[src/rtl/bus_peek_reader.sv]
`timescale 1ns/1ps
// Purpose: peek-key driven register reader; one debounced press reads one register
//          over req/ack, shows the value on HEX2..HEX0 and its index on HEX5.
// Latency: press at cycle n -> RdReq at n+1; ack at cycle m -> RdReq low and display at m+1.
// Backpressure: a slow register file holds RdReq up to TIMEOUT cycles before the read is abandoned.
//
// Ports:
//   CLK50MHz  system clock (rising edge)     Reset   synchronous, active-high
//   PKdb      debounced peek key (level)     Enable  1 = peeking allowed
//   RdReq     read request                   RdAddr  register index, stable while RdReq=1
//   RdAck     read data valid this cycle     RdData  read data, sampled on RdReq&RdAck
//   DHEX[2:0] active-low gfedcba data digits ([0] = low nibble)
//   THEX      active-low index digit         Valid   display holds a completed read
//   Err       last read timed out
module bus_peek_reader #(
  parameter int DATA_W  = 10,
  parameter int NREGS   = 8,
  parameter int IDX_W   = 3,
  parameter int TIMEOUT = 15
) (
  input  logic              CLK50MHz,
  input  logic              Reset,
  input  logic              PKdb,
  input  logic              Enable,
  output logic              RdReq,
  output logic [IDX_W-1:0]  RdAddr,
  input  logic              RdAck,
  input  logic [DATA_W-1:0] RdData,
  output logic [6:0]        DHEX [2:0],
  output logic [6:0]        THEX,
  output logic              Valid,
  output logic              Err
);

  localparam int TMO_W = ($clog2(TIMEOUT) < 1) ? 1 : $clog2(TIMEOUT);

  localparam logic [6:0] SEG_BLANK = 7'h7F;
  localparam logic [6:0] SEG_DASH  = 7'h3F;

  typedef enum logic {IDLE, REQ} state_t;

  state_t             state, state_nxt;
  logic               pk_q;
  logic               press;
  logic [IDX_W-1:0]   idx;
  logic [TMO_W-1:0]   tmo;
  logic               start, done, expire;

  // Active-low gfedcba decode of one hex digit.
  function automatic logic [6:0] hex7(input logic [3:0] n);
    logic [6:0] s;
    s = SEG_BLANK;
    case (n)
      4'h0: s = 7'h40;
      4'h1: s = 7'h79;
      4'h2: s = 7'h24;
      4'h3: s = 7'h30;
      4'h4: s = 7'h19;
      4'h5: s = 7'h12;
      4'h6: s = 7'h02;
      4'h7: s = 7'h78;
      4'h8: s = 7'h00;
      4'h9: s = 7'h10;
      4'hA: s = 7'h08;
      4'hB: s = 7'h03;
      4'hC: s = 7'h46;
      4'hD: s = 7'h21;
      4'hE: s = 7'h06;
      4'hF: s = 7'h0E;
      default: s = SEG_BLANK;
    endcase
    return s;
  endfunction

  // Rising edge of the debounced key; a held key yields a single press.
  assign press  = PKdb & ~pk_q;

  // RdReq follows the state directly, so it is registered and an ack seen
  // while RdReq=0 can never be mistaken for a response.
  assign RdReq  = (state == REQ);
  assign RdAddr = idx;

  always_ff @(posedge CLK50MHz) begin
    if (Reset) state <= IDLE;
    else       state <= state_nxt;
  end

  always_comb begin
    state_nxt = state;
    start     = 1'b0;
    done      = 1'b0;
    expire    = 1'b0;
    unique case (state)
      IDLE: begin
        // Presses while a read is outstanding are simply not looked at.
        if (press && Enable) begin
          start     = 1'b1;
          state_nxt = REQ;
        end
      end
      REQ: begin
        // Enable is deliberately ignored here: an issued read always completes
        // or times out. An ack in the final allowed cycle still wins.
        if (RdAck) begin
          done      = 1'b1;
          state_nxt = IDLE;
        end else if (tmo == TMO_W'(TIMEOUT - 1)) begin
          expire    = 1'b1;
          state_nxt = IDLE;
        end
      end
      default: state_nxt = IDLE;
    endcase
  end

  always_ff @(posedge CLK50MHz) begin
    if (Reset) begin
      pk_q  <= 1'b0;
      idx   <= '0;
      tmo   <= '0;
      Valid <= 1'b0;
      Err   <= 1'b0;
      THEX  <= SEG_BLANK;
      for (int i = 0; i < 3; i++) DHEX[i] <= SEG_BLANK;
    end else begin
      pk_q <= PKdb;

      if (start)
        tmo <= '0;
      else if (state == REQ && !done && !expire)
        tmo <= tmo + TMO_W'(1);

      if (done) begin
        DHEX[0] <= hex7(RdData[3:0]);
        DHEX[1] <= hex7(RdData[7:4]);
        DHEX[2] <= hex7({2'b00, RdData[9:8]});
        // Index digit shows the register just read, not the advanced pointer.
        THEX    <= hex7(4'(idx));
        Valid   <= 1'b1;
        Err     <= 1'b0;
        idx     <= (idx == IDX_W'(NREGS - 1)) ? '0 : idx + IDX_W'(1);
      end else if (expire) begin
        // idx is left alone so the next press retries the same register.
        for (int i = 0; i < 3; i++) DHEX[i] <= SEG_DASH;
        Valid <= 1'b0;
        Err   <= 1'b1;
      end
    end
  end

endmodule
[config.mk]
export PLATFORM = ihp-sg13g2
export DESIGN_NAME = bus_peek_reader
export DESIGN_NICKNAME = d
export VERILOG_FILES = /design/src/rtl/bus_peek_reader.sv
export SDC_FILE = /design/constraint.sdc
export NUM_CORES = 1
export LEC_CHECK = 0
export BUFFER_PORTS_ARGS = -buffer_cell sg13g2_buf_2
export CORE_UTILIZATION = 41
export DETAILED_ROUTE_END_ITERATION = 16
export PLACE_DENSITY = 0.68
export SLEW_MARGIN = 20
export SYNTH_ARGS = -nofsm -noshare
export SYNTH_HDL_FRONTEND = slang
export SYNTH_SLANG_ARGS = --single-unit
[constraint.sdc]
create_clock -name CLK50MHz -period 1.3 [get_ports CLK50MHz]
set_clock_uncertainty 0.1 [all_clocks]
set_input_delay 0.26 -clock CLK50MHz [delete_from_list [all_inputs] [get_ports CLK50MHz]]
set_output_delay 0.26 -clock CLK50MHz [all_outputs]
set_load 0.01 [all_outputs]
### Yosys cells after proc, flatten, opt, wreduce, memory -nomap -nowiden

Memories as Yosys holds them, arrays and structs flattened. A register that Yosys moved wholly into a read port is not among the register bits.
Cells that the tools add are included.

| cells by class | value |
|---|---|
| add/sub/neg operators | 2 |
| eq/ne operators | 5 |
| multiplexer cells | 16 |
| bitwise logic cells | 3 |
| reduce and logical (&&, ||, !) cells | 9 |

Operators with widths:

| kind | number |
|---|---|
| $mux 21 | 2 |
| $pmux 7 s4 | 1 |
| $mux 1 | 11 |
| $add 4x1->4 const B | 1 |
| $eq 2x2->1 const B | 2 |
| $eq 4x4->1 const B | 1 |
| $reduce_or 2->1 | 2 |
| $add 3x1->3 const B | 1 |
| $eq 3x3->1 const B | 1 |
| $logic_and 1x1->1 | 3 |
| $mux 3 | 1 |
| $eq 2x1->1 const B | 1 |
| $logic_not 1->1 | 2 |
| $logic_not 2->1 | 1 |
| $not 1->1 | 2 |
| $pmux 1 s2 | 1 |
| $reduce_bool 2->1 | 1 |
| $and 1x1->1 | 1 |

| word-level totals | value |
|---|---|
| bits in registers | 32 |
| ROM bits | 280 |
| output and inout port bits | 34 |
| logic and storage cells | 47 |
| memories kept | 3 |

Memories:

| name | words | bits a word | rd ports | clocked after memory_dff | wr ports | RTL line | source |
|---|---|---|---|---|---|---|---|
| (no name shown) | 16 | 7 | 1 | 0 | 0 | 53 | `case (n)` |
| (no name shown) | 16 | 7 | 1 | 0 | 0 | 53 |  |
| (no name shown) | 8 | 7 | 1 | 1 | 0 | 53 |  |

### Longest topological paths before layout

Gate-level depths: netlist of run 1.

| logic depth | value |
|---|---|
| depth after elaboration | 6 |
| depth in mapped cells | 6 |
| mapped depth without buffers | 4 |

### Least setup slack after synthesis of run 1

Ideal clock, no wire load.

| timing path | value |
|---|---|
| path type | register to register |
| from | reg state (netlist: RdReq) |
| to | reg DHEX[0] in the netlist's numbering |
| arrival time | 843 ps |
| required time | 1,075 ps |
| path slack | 232 ps |
| cell stages (with the launch flop) | 6 |
| path buffers | 1 |
| period minus slack after synthesis | 1,068 ps |
| path through | dfrbpq_1 and2_1 buf_1 nand2_1 nor4_1 a21oi_1 |

| on the way | value |
|---|---|
| cells in the longest elaborated chain, start to end | 2 |
| elaborated cells between the ends (all ways) | 4 |
| classes of those cells | mux: 3; reduce/logical: 1 |

Ends and longest elaborated chain:

| what | RTL line | source |
|---|---|---|
| start, declared | 42 | `state_t state, state_nxt;` |
| start signal, assigned | 85 | `else state <= state_nxt;` |
| $mux 1 | 93 | `unique case (state)` |
| $mux 21 or $reduce_bool 2->1 (tied branches) | -- |  |
| end, declared | 29 | `output logic [6:0] DHEX [2:0],` |

Parallel ways exist; a longest one is shown, timed or not.
A chain may end at the register's enable or synchronous reset.

### Final worst setup path of run 1

| timing path | value |
|---|---|
| from | reg tmo[1] |
| to | reg DHEX[9] in the netlist's numbering |

| on the way | value |
|---|---|
| cells in the longest elaborated chain, start to end | 5 |

Ends and longest elaborated chain:

| what | RTL line | source |
|---|---|---|
| start, declared | 46 | `logic [TMO_W-1:0] tmo;` |
| start signal, assigned | 131 | `tmo <= tmo + TMO_W'(1);` |
| $eq 4x4->1 | 107 | `end else if (tmo == TMO_W'(TIMEOUT - 1)) begin` |
| $mux 1 | 107 |  |
| $mux 1 | 104 | `if (RdAck) begin` |
| $mux 1 | 93 |  |
| $reduce_bool 2->1 (no source line) | -- |  |

Every way passes these cells.

==> results.cfg, run 1 <==
[run_status]
status = finished, final reports clean

[synth]
avgSynthCellArea_sq_um = 15.1
synthTopCellsByArea = dfrbpq_1, o21ai_1, a21oi_1
netlist_area_sq_um = 3730
synth-seq-cells = 38
yosysUniqueCellTypes = 28
yosysWarnings = 1
yosysTopAreaCell = dfrbpq_1
netlist.area_leader.share_pct = 49.9
synth_seq_area_share_pct = 49.9
synthCells = 247

[grt]
antenna_found_initial = 0
grtUsageTotal_pct = 6.03
grt_pass1_vias = 1905
grt_max_degree = 9
overflow = 0
grt_pass1_wl_microns = 11400

[cts]
h-tree-depth = 3
cts_tree = built
ctsHoldBuffers = 0
clkTransAtPathRegs_ps = 40
root_buffer = buf_4
post_cts.repair.setup_buffers = 0
cts_sinks = 38
cts.path.max_buffers = 2
insertion_delay_ps = 230
cts_resized = 0
numCtsBuffers = 9

[floorplan]
die_y_microns = 130
dieWidth_microns = 130
start_util_pct = 43.3
rows = 24
coreArea_sq_um = 8620
dieArea_sq_um = 17000
pin_count = 49
tap_cells = 0

[layout]
syn2layout_area_growth_pct = 24.2
final_area_sq_um = 4640
nFillCells = 529
seqCellArea_sq_um = 1860
antenna_cells = 0
drive_above_1_share_pct = 17.3
stdcell_count = 352
nNetsFinal = 367
multi_input_area_sq_um = 1580

[timing]
tightest_slew_ps = 249
fmax_ghz = 0.856
hold_viol = 0
fin_tns_setup_ps = 0
period_share_pct = 89.8
drv_fanout = 0
maxSlewViolCount = 0
setup_viol = 0
rsz0062_at_grt = no
max_slew_margin_pct = 90.1
final.min_clock_period_ps = 1170

[power_and_ir_drop]
p_int_mw = 1.84
pwr-share-clk_pct = 23.8
swShare_pct = 17.9
power_frac_seq_pct = 67.7
peakVddDrop_uv = 3960
leakage_nw = 263
switching_power_uw = 401
power_density_nw_per_um2 = 484
p_comb_share_pct = 8.5

[critical_path]
path_delay_family = compound AO/OA/AOI/OAI gates
cp.required_ps = 1300
startpoint_type = register
crit_arrival_ps = 1160
crit_fanout = 8
max_stage_delay_ps = 220
crit_chain = nand3_1, o21ai_1, a21oi_2, buf_1, a22oi_1
path_buf_inv = 1
worstSetupPathType = reg -> reg
slowest_stage = dfrbpq_1
end_kind = register

[placement]
dpl.hpwl_microns = 5610
gp_congestion = 0.487
port_buffers = 48
dp.cells = 341
place_area_sq_um = 4500

[run]
drv_cap = 0

[drt]
wl_per_cell_microns = 20.3
drt_first_iter_violations = 139
drt-vias-per-instance = 5.31
firstDrtPassIters = 4
ant_nets = 0
drc_errors = 0
finalWirelength_microns = 7150
num_vias = 1868

[worst_hold_path]
hold_path.class = in -> reg
[synthesized netlist by cell type]
library cell   n
a22oi_1       11
xnor2_1        2
nor4_1         2
o21ai_1       23
inv_1         25
a21o_1         5
nor3_1        10
xor2_1         7
dfrbpq_1      38
nand3_1        3
a221oi_1       5
nand2b_1      12
a21oi_2        1
nor2_1        18
nand3b_1       2
buf_2          2
or2_1          5
and2_1         2
tiehi          1
nand4_1        2
mux2_1         1
buf_1         15
nor2b_1        9
nand2_1       18
a21oi_1       22
buf_4          1
inv_2          1
and3_1         4
[routing by layer]
metal   share of wire, %  routed length (microns)  track usage [%]  vias up
Metal1                 -                        -                -     1032
Metal2                54                     3890             15.4      816
Metal3                45                     3190             9.45       20
Metal4              0.95                       68                0        0
Metal5                 0                        0                0        -
[through the flow]
stage               utilization (%)  total power, mW  setup slack (ps)  hold slack [ps]
floorplan                         -             1.65               232              192
finish                         53.8             2.24               132             90.7
detailed placement             52.1             1.73               137              180
global placement               52.1             1.72               161              180
CTS                            53.8             2.28               110             79.5
global route                   53.8             2.35              2.55             65.9
[cell families after synthesis]
group / count (synthesis) / synth area share (%)
AOI/OAI and AO/OA: 67 / 18.2
xor gates and xnor gates: 9 / 3.50
buffers and inverters: 44 / 7.63
DFF: 38 / 49.9
muxes: 1 / 0.486
other: 1 / 0.194
and+or+nand+nor: 87 / 20.2
[sequential cells by signal, summed over array words and instances (netlist names)]
register and cells:
DHEX 20, Err 1, RdAddr 3, RdReq 1, THEX 7, Valid 1
pk_q 1, tmo 4
[power by group through the flow]
stage          logic (mW)  registers [mW]  clock network (mW)
2_1_floorplan       0.115            1.54                   0
3_3_place_gp        0.189            1.54                   0
3_5_place_dp        0.190            1.54                   0
4_1_cts             0.192            1.52               0.566
5_1_grt             0.216            1.52               0.612
6_report            0.191            1.52               0.535
[worst paths after layout]
| path | depth (start not counted) | end | startpoint | slack (ps) |
|---|---|---|---|---|
| setup / recovery | 5 | DHEX[9] | tmo[1] | 130 |
| hold / removal | 2 | pk_q | PKdb | 90 |
| setup reg to reg | 5 | DHEX[9] | tmo[1] | 130 |
| hold reg to reg | 2 | DHEX[4] | DHEX[4] | 190 |
[final cells by class]
type | instances | share of cell area (%)
clock buffers | 9 | 2.82
clock inverters | 2 | 0.235
inverters | 26 | 3.09
multi-input cells | 164 | 34.1
flip-flops and latches | 38 | 40.1
tie cells | 38 | 5.95
repair buffers | 75 | 13.7
[cells in the final DEF (no fill, tap or decap)]
cell,count
nor2b_1,9
and3_1,4
tiehi,38
nor4_1,2
buf_1,25
a22oi_1,11
nand3_1,3
a21oi_2,1
nand3b_1,2
nor3_1,10
nor2_1,18
and2_1,2
xnor2_1,2
xor2_1,7
buf_2,50
inv_1,27
nand2b_1,12
nand2_1,18
inv_2,1
a221oi_1,5
a21oi_1,22
or2_1,5
o21ai_1,23
mux2_1,1
dfrbpq_1,38
a21o_1,5
buf_4,9
nand4_1,2
Note: power is estimated with default switching activity, not from simulation.
==> run 2: changes to the inputs <==
--- a/config.mk
+++ b/config.mk
@@ -8,8 +8,9 @@
 export BUFFER_PORTS_ARGS = -buffer_cell sg13g2_buf_2
 export CORE_UTILIZATION = 41
 export DETAILED_ROUTE_END_ITERATION = 16
-export PLACE_DENSITY = 0.68
+export PLACE_DENSITY = 0.62
 export SLEW_MARGIN = 20
 export SYNTH_ARGS = -nofsm -noshare
 export SYNTH_HDL_FRONTEND = slang
 export SYNTH_SLANG_ARGS = --single-unit
+export TNS_END_PERCENT = 10
==> results.cfg, run 2 (synthesized netlist as in run 1, its figures left out) <==
[placement]
dp.cells = 340
dpl.hpwl_microns = 5600
place_area_sq_um = 4490
gp_congestion = 0.484
port_buffers = 48

[critical_path]
startpoint_type = register
reg2reg_depth = 5
worstSetupPathType = reg -> reg
cp.required_ps = 1290
crit_arrival_ps = 1170
end_kind = register
crit_fanout = 8

[grt]
antenna_found_initial = 0
grt_pass1_vias = 1807
grt_max_degree = 9
overflow = 0
grtUsageTotal_pct = 5.87
grt_pass1_wl_microns = 11100

[drt]
firstDrtPassIters = 4
highest_layer = Metal4
drt_first_iter_violations = 106
num_vias = 1785
metal3_length_microns = 3180
finalWirelength_microns = 7150
drt-metal2-wl_microns = 3920
dr_wl_metal4_microns = 55
ant_nets = 0
drc_errors = 0
wl_per_cell_microns = 20.3
drt-vias-per-instance = 5.06

[layout]
syn2layout_area_growth_pct = 24.4
final_common_cell = buf_2
final_area_sq_um = 4640
largest_reg_flops = 20
final_cell_mix = buf_2, dfrbpq_1, tiehi
nNetsFinal = 368
stdcell_count = 353
regMostFlops = DHEX
antenna_cells = 0
post-route-util_pct = 53.9
reg_top3 = DHEX (20), THEX (7), tmo (4)
drive_above_1_share_pct = 17.3

[cts]
clkTransAtPathRegs_ps = 40
root_buffer = buf_4
post_cts.repair.setup_buffers = 0
cts_tree = built
ctsHoldBuffers = 0
h-tree-depth = 3
cts_sinks = 38
insertion_delay_ps = 220
cts_resized = 0
numCtsBuffers = 9
cts.path.max_buffers = 2

[timing]
period_share_pct = 91.3
setup_viol = 0
final.min_clock_period_ps = 1190
max_slew_margin_pct = 89.7
tightest_slew_ps = 258
maxSlewViolCount = 0
drv_fanout = 0
fin_tns_setup_ps = 0
fmax_ghz = 0.843
hold_viol = 0
whs_ps = 95.8

[floorplan]
pin_count = 49
rows = 24
dieWidth_microns = 130
start_util_pct = 43.3
tap_cells = 0
coreArea_sq_um = 8620
die_y_microns = 130
dieArea_sq_um = 17000

[power_and_ir_drop]
power_density_nw_per_um2 = 480
leakage_nw = 262
peakVddDrop_uv = 3680

[worst_hold_path]
hold_path.class = in -> reg
hold_depth = 2

[run_status]
status = finished, final reports clean

[run]
drv_cap = 0
run 2: cell count changes in the layout (fill, tap and decap cells not counted):
cell	delta
buf_1	+1
run 2: power breakdown:
| part | internal, mW | switching [mW] |
|---|---|---|
| logic | 0.0785 | 0.113 |
| registers | 1.51 | 0.0127 |
| clock network | 0.258 | 0.260 |
run 2: routing by layer:
metal / vias to the layer above / track usage, %
Metal5: - / 0
Metal4: 0 / 0
Metal3: 12 / 9.10
Metal2: 744 / 15.1
Metal1: 1029 / -
run 2: path summary, 6_finish.rpt:
kind                            startpoint  endpoint  slack, ps
worst min-delay path                  PKdb      pk_q        100
worst max-delay path                tmo[1]   DHEX[3]        110
worst min register to register     DHEX[4]   DHEX[4]        190
worst max register to register      tmo[1]   DHEX[3]        110
run 2: worst max-delay path: stages, from the launching register on:
cell,delay [ps]
dfrbpq_1,220
nand3_1,110
o21ai_1,190
a21oi_2,160
buf_2,160
a22oi_1,110
run 2: layout make-up:
cell class                 count  area, sq um
clock buffer                   9          131
clock inverter                 2         10.9
fill                         524         3980
inverter                      26          143
multi-input combinational    164         1580
sequential                    38         1860
tie                           38          276
timing repair buffer          76          642
run 2: stage by stage:
| step | total power, mW | setup slack [ps] |
|---|---|---|
| final | 2.23 | 114 |
| after global routing | 2.32 | -2.59 |
| after CTS | 2.25 | 109 |
| after detailed placement | 1.73 | 131 |
| after global placement | 1.73 | 152 |
| after floorplan | 1.65 | 232 |
==> run 3: changes to the inputs <==
==> constraint.sdc (replaced) <==
create_clock -name CLK50MHz -period 1.5 [get_ports CLK50MHz]
set_clock_uncertainty 0.1 [all_clocks]
set_input_delay 0.3 -clock CLK50MHz [delete_from_list [all_inputs] [get_ports CLK50MHz]]
set_output_delay 0.3 -clock CLK50MHz [all_outputs]
set_load 0.01 [all_outputs]
==> results.cfg, run 3 (synthesized netlist as in run 1, its figures left out) <==
[layout]
final_common_cell = buf_2
regMostFlops = DHEX
post-route-util_pct = 53.1
drive_above_1_share_pct = 17.4
reg_top3 = DHEX (20), THEX (7), tmo (4)
nNetsFinal = 359
syn2layout_area_growth_pct = 22.6
largest_reg_flops = 20
final_cell_mix = buf_2, dfrbpq_1, tiehi
antenna_cells = 0

[drt]
drt-vias-per-instance = 5.26
wl_per_cell_microns = 20.6
drc_errors = 0
firstDrtPassIters = 4
num_vias = 1810
drt_first_iter_violations = 89
metal3_length_microns = 3120
finalWirelength_microns = 7070
dr_wl_metal4_microns = 100
drt-metal2-wl_microns = 3850
ant_nets = 0

[grt]
grtUsageTotal_pct = 5.98
overflow = 0
grt_pass1_wl_microns = 11400
antenna_found_initial = 0
grt_max_degree = 9
grt_pass1_vias = 1874

[floorplan]
tap_cells = 0
coreArea_sq_um = 8620
dieArea_sq_um = 17000
start_util_pct = 43.3
rows = 24
dieWidth_microns = 130
die_y_microns = 130
pin_count = 49

[critical_path]
crit_start = tmo[1]
crit_fanout = 8
path_depth = 5
crit_arrival_ps = 1260
crit_chain = nand3_1, o21ai_1, a21oi_2, buf_2, a22oi_1
r2r_end = DHEX[5]
end_kind = register
reg2reg_from = tmo[1]
path_delay_family = compound AO/OA/AOI/OAI gates
worstSetupPathType = reg -> reg
slowest_stage = dfrbpq_1
startpoint_type = register
path_buf_inv = 1
max_stage_delay_ps = 220
reg2reg_depth = 5
r2r_slack_ps = 240
crit_end = DHEX[5]
cp.required_ps = 1500

[cts]
cts.path.max_buffers = 2
root_buffer = buf_4
ctsHoldBuffers = 0
cts_tree = built
insertion_delay_ps = 220
numCtsBuffers = 9
cts_resized = 0
h-tree-depth = 3
cts_sinks = 38
post_cts.repair.setup_buffers = 0
clkTransAtPathRegs_ps = 40

[timing]
period_share_pct = 84.2
whs_ps = 137
fin_tns_setup_ps = 0
tightest_slew_ps = 329
max_slew_margin_pct = 86.9
hold_viol = 0
setup_viol = 0
fmax_ghz = 0.792
final.min_clock_period_ps = 1260
drv_fanout = 0
rsz0062_at_grt = no
maxSlewViolCount = 0

[power_and_ir_drop]
power_density_nw_per_um2 = 423
pwr-share-clk_pct = 23.6
power_frac_seq_pct = 68.0
p_comb_share_pct = 8.4
peakVddDrop_uv = 2680
p_int_mw = 1.60
switching_power_uw = 340
leakage_nw = 267
swShare_pct = 17.6

[worst_hold_path]
min_from = PKdb
hold_path.class = in -> reg

[placement]
gp_congestion = 0.484
dpl.hpwl_microns = 5550
port_buffers = 48

[run_status]
status = finished, final reports clean

[run]
drv_cap = 0
run 3: changes by cell type in the layout (fill, tap and decap cells not counted), sizes merged:
cell,change
buf,-9
run 3: worst min path at each step:
stage          endpoint  slack [ps]  cells past startpoint
4_1_cts            pk_q         130                      2
6_report           pk_q         140                      2
2_1_floorplan   DHEX[4]         190                      2
3_5_place_dp    DHEX[4]         180                      2
3_3_place_gp    DHEX[4]         180                      2
5_1_grt            pk_q         120                      2
run 3: power groups by stage:
stage / combinational (mW) / clock, mW / sequential, mW
after floorplan: 0.100 / 0 / 1.33
after global placement: 0.162 / 0 / 1.33
after detailed placement: 0.162 / 0 / 1.33
after CTS: 0.163 / 0.475 / 1.32
after global routing: 0.184 / 0.514 / 1.32
final: 0.163 / 0.456 / 1.32
run 3: cell type report:
type                       instances  area, sq um
clock buffer                       9          131
clock inverter                     2         10.9
fill                             523         4040
inverter                          26          143
multi-input combinational        164         1580
sequential                        38         1860
tie                               38          276
timing repair buffer              67          575
run 3: per-stage QoR:
| step | total power, mW | std cells | instance area (sq um) | worst slack [ps] |
|---|---|---|---|---|
| global route | 2.02 | 344 | 4580 | 88.8 |
| finish | 1.94 | 344 | 4580 | 238 |
| CTS | 1.96 | 344 | 4580 | 224 |
| global placement | 1.49 | 333 | 4440 | 271 |
| detailed placement | 1.49 | 333 | 4440 | 229 |
| floorplan | 1.43 | 284 | 4000 | 405 |
run 3: routing by layer:
| layer | track usage [%] | share of wire (%) | vias up |
|---|---|---|---|
| Metal4 | 0 | 1.4 | 0 |
| Metal3 | 9.14 | 44 | 20 |
| Metal1 | - | - | 1016 |
| Metal5 | 0 | 0 | - |
| Metal2 | 15.6 | 54 | 774 |
